--- src/rtl/length_counter_bank.sv ---
// Bank of NCH APU length counters with enable, halt, status readback and a
// fixed or runtime-writable 32-entry length lookup table.
module length_counter_bank #(
    parameter int NCH          = 4,
    parameter int CW           = 8,
    parameter int TABLE_MODE   = 0,
    parameter int RELOAD_QUIRK = 1
) (
    input  logic           n_ACLK,
    input  logic           RES,
    input  logic [7:0]     DB,
    input  logic [NCH-1:0] W_load,
    input  logic           W4015,
    input  logic [NCH-1:0] ENA,
    input  logic           nLFO2,
    input  logic [NCH-1:0] HALT,
    input  logic           n_R4015,
    output logic [NCH-1:0] STAT,
    output logic [NCH-1:0] NotCount,
    input  logic           TBL_WE,
    input  logic [4:0]     TBL_ADDR,
    input  logic [CW-1:0]  TBL_DATA
);

    localparam logic QUIRK = (RELOAD_QUIRK != 0);

    function automatic logic [CW-1:0] fixed_len(input logic [4:0] idx);
        logic [7:0]    v;
        logic [CW+7:0] ext;
        case (idx)
            5'd0:  v = 8'd10;   5'd1:  v = 8'd254;  5'd2:  v = 8'd20;   5'd3:  v = 8'd2;
            5'd4:  v = 8'd40;   5'd5:  v = 8'd4;    5'd6:  v = 8'd80;   5'd7:  v = 8'd6;
            5'd8:  v = 8'd160;  5'd9:  v = 8'd8;    5'd10: v = 8'd60;   5'd11: v = 8'd10;
            5'd12: v = 8'd14;   5'd13: v = 8'd12;   5'd14: v = 8'd26;   5'd15: v = 8'd14;
            5'd16: v = 8'd12;   5'd17: v = 8'd16;   5'd18: v = 8'd24;   5'd19: v = 8'd18;
            5'd20: v = 8'd48;   5'd21: v = 8'd20;   5'd22: v = 8'd96;   5'd23: v = 8'd22;
            5'd24: v = 8'd192;  5'd25: v = 8'd24;   5'd26: v = 8'd72;   5'd27: v = 8'd26;
            5'd28: v = 8'd16;   5'd29: v = 8'd28;   5'd30: v = 8'd32;   default: v = 8'd30;
        endcase
        ext = {{CW{1'b0}}, v};
        return ext[CW-1:0];
    endfunction

    logic [CW-1:0] w_loadVal;

    // Registered table: a load in the same cycle as a write sees the old entry.
    if (TABLE_MODE != 0) begin : g_ram
        logic [CW-1:0] r_tbl [32];
        logic          w_unusedTbl;

        always_ff @(posedge n_ACLK) begin
            if (RES) begin
                for (int k = 0; k < 32; k++) r_tbl[k] <= fixed_len(5'(k));
            end else if (TBL_WE) begin
                r_tbl[TBL_ADDR] <= TBL_DATA;
            end
        end

        assign w_loadVal   = r_tbl[DB[7:3]];
        assign w_unusedTbl = &{1'b0, DB[2:0]};
    end else begin : g_rom
        logic w_unusedTbl;

        assign w_loadVal   = fixed_len(DB[7:3]);
        assign w_unusedTbl = &{1'b0, TBL_WE, TBL_ADDR, TBL_DATA, DB[2:0]};
    end

    logic [NCH-1:0]         r_ena;
    logic [NCH-1:0][CW-1:0] r_cnt;
    logic [NCH-1:0]         w_kill;
    logic [NCH-1:0]         w_enaNext;
    logic [NCH-1:0]         w_tick;
    logic [NCH-1:0]         w_load;

    assign w_kill    = {NCH{W4015}} & ~ENA;
    assign w_enaNext = W4015 ? ENA : r_ena;

    // With the quirk, a real decrement on a nonzero counter swallows a same-cycle load.
    always_comb begin
        w_tick = '0;
        for (int i = 0; i < NCH; i++) begin
            w_tick[i] = ~nLFO2 & ~HALT[i] & (r_cnt[i] != '0);
        end
        w_load = W_load & w_enaNext & ~(w_tick & {NCH{QUIRK}});
    end

    always_ff @(posedge n_ACLK) begin
        if (RES) begin
            r_ena <= '0;
            r_cnt <= '0;
        end else begin
            r_ena <= w_enaNext;
            for (int i = 0; i < NCH; i++) begin
                if (w_kill[i]) begin
                    r_cnt[i] <= '0;
                end else if (w_load[i]) begin
                    r_cnt[i] <= w_loadVal;
                end else if (w_tick[i]) begin
                    r_cnt[i] <= r_cnt[i] - CW'(1);
                end
            end
        end
    end

    always_comb begin
        NotCount = '0;
        for (int i = 0; i < NCH; i++) begin
            NotCount[i] = (r_cnt[i] == '0);
        end
    end

    assign STAT = n_R4015 ? '0 : ~NotCount;

endmodule

--- config.mk ---
export PLATFORM = asap7
export DESIGN_NAME = length_counter_bank
export DESIGN_NICKNAME = d
export VERILOG_FILES = /design/src/rtl/length_counter_bank.sv
export SDC_FILE = /design/constraint.sdc
export NUM_CORES = 1
export LEC_CHECK = 0
export BUFFER_PORTS_ARGS = -buffer_cell BUFx4_ASAP7_75t_R
export CAP_MARGIN = 30
export CORE_MARGIN = 1.2
export CORE_UTILIZATION = 40
export CORNER = BC
export CTS_CLUSTER_SIZE = 30
export DETAILED_ROUTE_END_ITERATION = 7
export GPL_ROUTABILITY_DRIVEN = 0
export PLACE_DENSITY_LB_ADDON = 0.05
export SYNTH_ARGS = -nofsm -noshare
export SYNTH_HDL_FRONTEND = slang
export SYNTH_SLANG_ARGS = --single-unit
--- constraint.sdc ---
# times in ps, capacitances in fF
create_clock -name n_ACLK -period 170 [get_ports n_ACLK]
set_input_delay 17 -clock n_ACLK [delete_from_list [all_inputs] [get_ports n_ACLK]]
set_output_delay 17 -clock n_ACLK [all_outputs]
set_load 0.5 [all_outputs]
==> metrics <==
violated checks setup timing; final cell count without fillers between 400 and 500; Syn Nets 345; vias in the first global route between 2000 and 3000; number of I/O port buffers 29; relative slew slack 83.8%; PnR Total Power 1140 µW; total core area around 96 µm²; placed insts between 400 and 500; Final Slew Violations 0; TritonCTS clock tree done; die width around 12 µm; worst hold-check path type in2reg; status finished with violations; Remaining DRCs 0; Worst-Margin Slew 51.9 ps; final hold violation count 0; Final Setup Violations 6; Reg clk slew, reported paths 26 ps; detailed router's first-iteration violation count between 90 and 100; largest net degree at the start of global routing 15; clock root buffer BUFx2; HPWL Detailed ~640 µm; grt M2 use between 15 and 20%; power per cell area roughly 23000 nW/µm²; I/O pin cnt 47; RSZ-0062 raised after global routing true; area post-placement around 47 µm²; NumNets Final about 420; GR Util M4 between 1.5 and 2%; CP Max Fanout 2; most frequent cells in the layout BUFx3 (49), OA21x2 (39), DFFHQNx1 (36); nature of the critical path startpoint flip-flop; Worst Slack Setup Final -6.17 ps; Die ar. ~150 µm²; Worst VDD drop between 5000 and 6000 µV; # Max-Cap Violations 0; share of cells above drive strength 1 57.0%; Fmax around 5.7 GHz; Post-Syn Instances 306; Yosys warnings 1; Post-Syn Area per Cell 0.128 µm²; total grt overflow 0; Tcrit/Tclk final 104%; CTS sink count 36; GRT Util Overall about 7.2%; Worst-Skew Late Latency roughly 40 ps; Final Instance Area a little under 50 µm²; WL per Instance between 1.5 and 2 µm; Final ANT Viol Nets 0; M3 Use GR roughly 14%; critical path arrival between 150 and 200 ps; DR pass1 iterations 3; crit end category output port; setup slack, reg-to-reg -2 ps; final core occ between 50 and 60%; total CTS buffers 5; Die H ~12 µm; Post-Syn Area slightly below 40 µm²; Setup Skew about 3.5 ps; hold_sp W4015; Std-Cell Rows 36; Crit path required time between 150 and 200 ps; register area share after synthesis between 20% and 30%; crit path from r_cnt[3]; detailed-route via count 3018; RR Startpoint r_cnt[25]; H-tree depth 2; Tmin final about 180 ps; leakage 0.0378 µW; GRT busiest layer M2; Initial Utilization roughly two fifths; Netlist cell types 30; synthesis-to-layout area growth 27.0%; drt via density ~6.6; hold_ws 5.27 ps; Diodes inserted 0; Seq cells post-synth 36; CP Class reg2out; commonest non-fill, non-tap cell in the layout BUFx3; WL final roughly 850 µm; first-pass GRT wire length ~1.4 mm; maximum clock insertion buffer count 2
final timing paths:
check,cells past startpoint,endpoint
max,5,STAT[0]
min reg2reg,2,r_ena[0]
max reg2reg,6,r_cnt[27]
min,2,r_ena[3]
area by class of cell:
| cell class | instances | area, µm² |
|---|---|---|
| Inverter | 14 | 0.627 |
| Tap cell | 72 | 2.10 |
| Sequential cell | 36 | 10.5 |
| Multi-Input combinational cell | 244 | 27.8 |
| Timing Repair Buffer | 83 | 8.09 |
| Fill cell | 536 | 45.8 |
| Clock buffer | 7 | 0.598 |
flip-flops by register name (all words and copies together) (netlist names):
register  cells
r_cnt        32
r_ena         4
per-layer routing:
metal / routed length [µm] / share of wire, %
M2: 378 / 44
M3: 405 / 47
M4: 43 / 5.0
M5: 26 / 3.0
M6: 0 / 0
M7: 0 / 0
where the power goes:
group	switching (µW)	internal, µW
Clock	112	68.0
Sequential	15.0	361
Combinational	254	335
worst max-delay path: stages, from the launching register on:
cell,delay (ps)
DFFHQNx1,43
AND4x2,30
BUFx6f,13
AND2x4,14
NOR2x2,7
BUFx6f,12
cells in the mapped netlist (all sizes together):
library cell | count | share of area, %
AND2 | 30 | 6.9
AND3 | 28 | 6.3
AND4 | 8 | 2.2
AND5 | 1 | 0.30
AO21 | 21 | 4.8
AO22 | 1 | 0.34
AO31 | 1 | 0.60
AO32 | 4 | 1.2
AOI21 | 33 | 9.8
AOI211 | 2 | 0.89
AOI22 | 1 | 0.37
BUF | 12 | 3.4
DFFHQN | 36 | 27
INV | 14 | 1.6
NAND2 | 8 | 1.8
NOR2 | 17 | 3.8
NOR3 | 2 | 0.82
OA21 | 39 | 10
OA22 | 1 | 0.37
OA31 | 20 | 11
OAI22 | 1 | 0.37
OR2 | 25 | 5.9
OR3 | 1 | 0.22
through the flow:
| step | worst slack (ps) | setup TNS, ps |
|---|---|---|
| floorplan | -13.0 | -255 |
| global placement | -2.08 | -3.61 |
| detailed placement | -2.10 | -6.09 |
| CTS | -7.84 | -43.0 |
| global route | -13.1 | -73.7 |
| finish | -6.17 | -18.1 |
cells by family after synthesis:
family | synth area share, %
compound gates | 40.1
simple gates | 28.1
flops | 26.8
buf+inv | 4.99
repair_timing:
item,in CTS,in global routing
hold buffers,0,0
setup buffers,9,2
resized for setup,14,16
setup endpoints to repair,8,29
pin swaps,10,12
endpoints found under the hold margin,0,0
No activity file was read; power rests on OpenSTA's default activity.
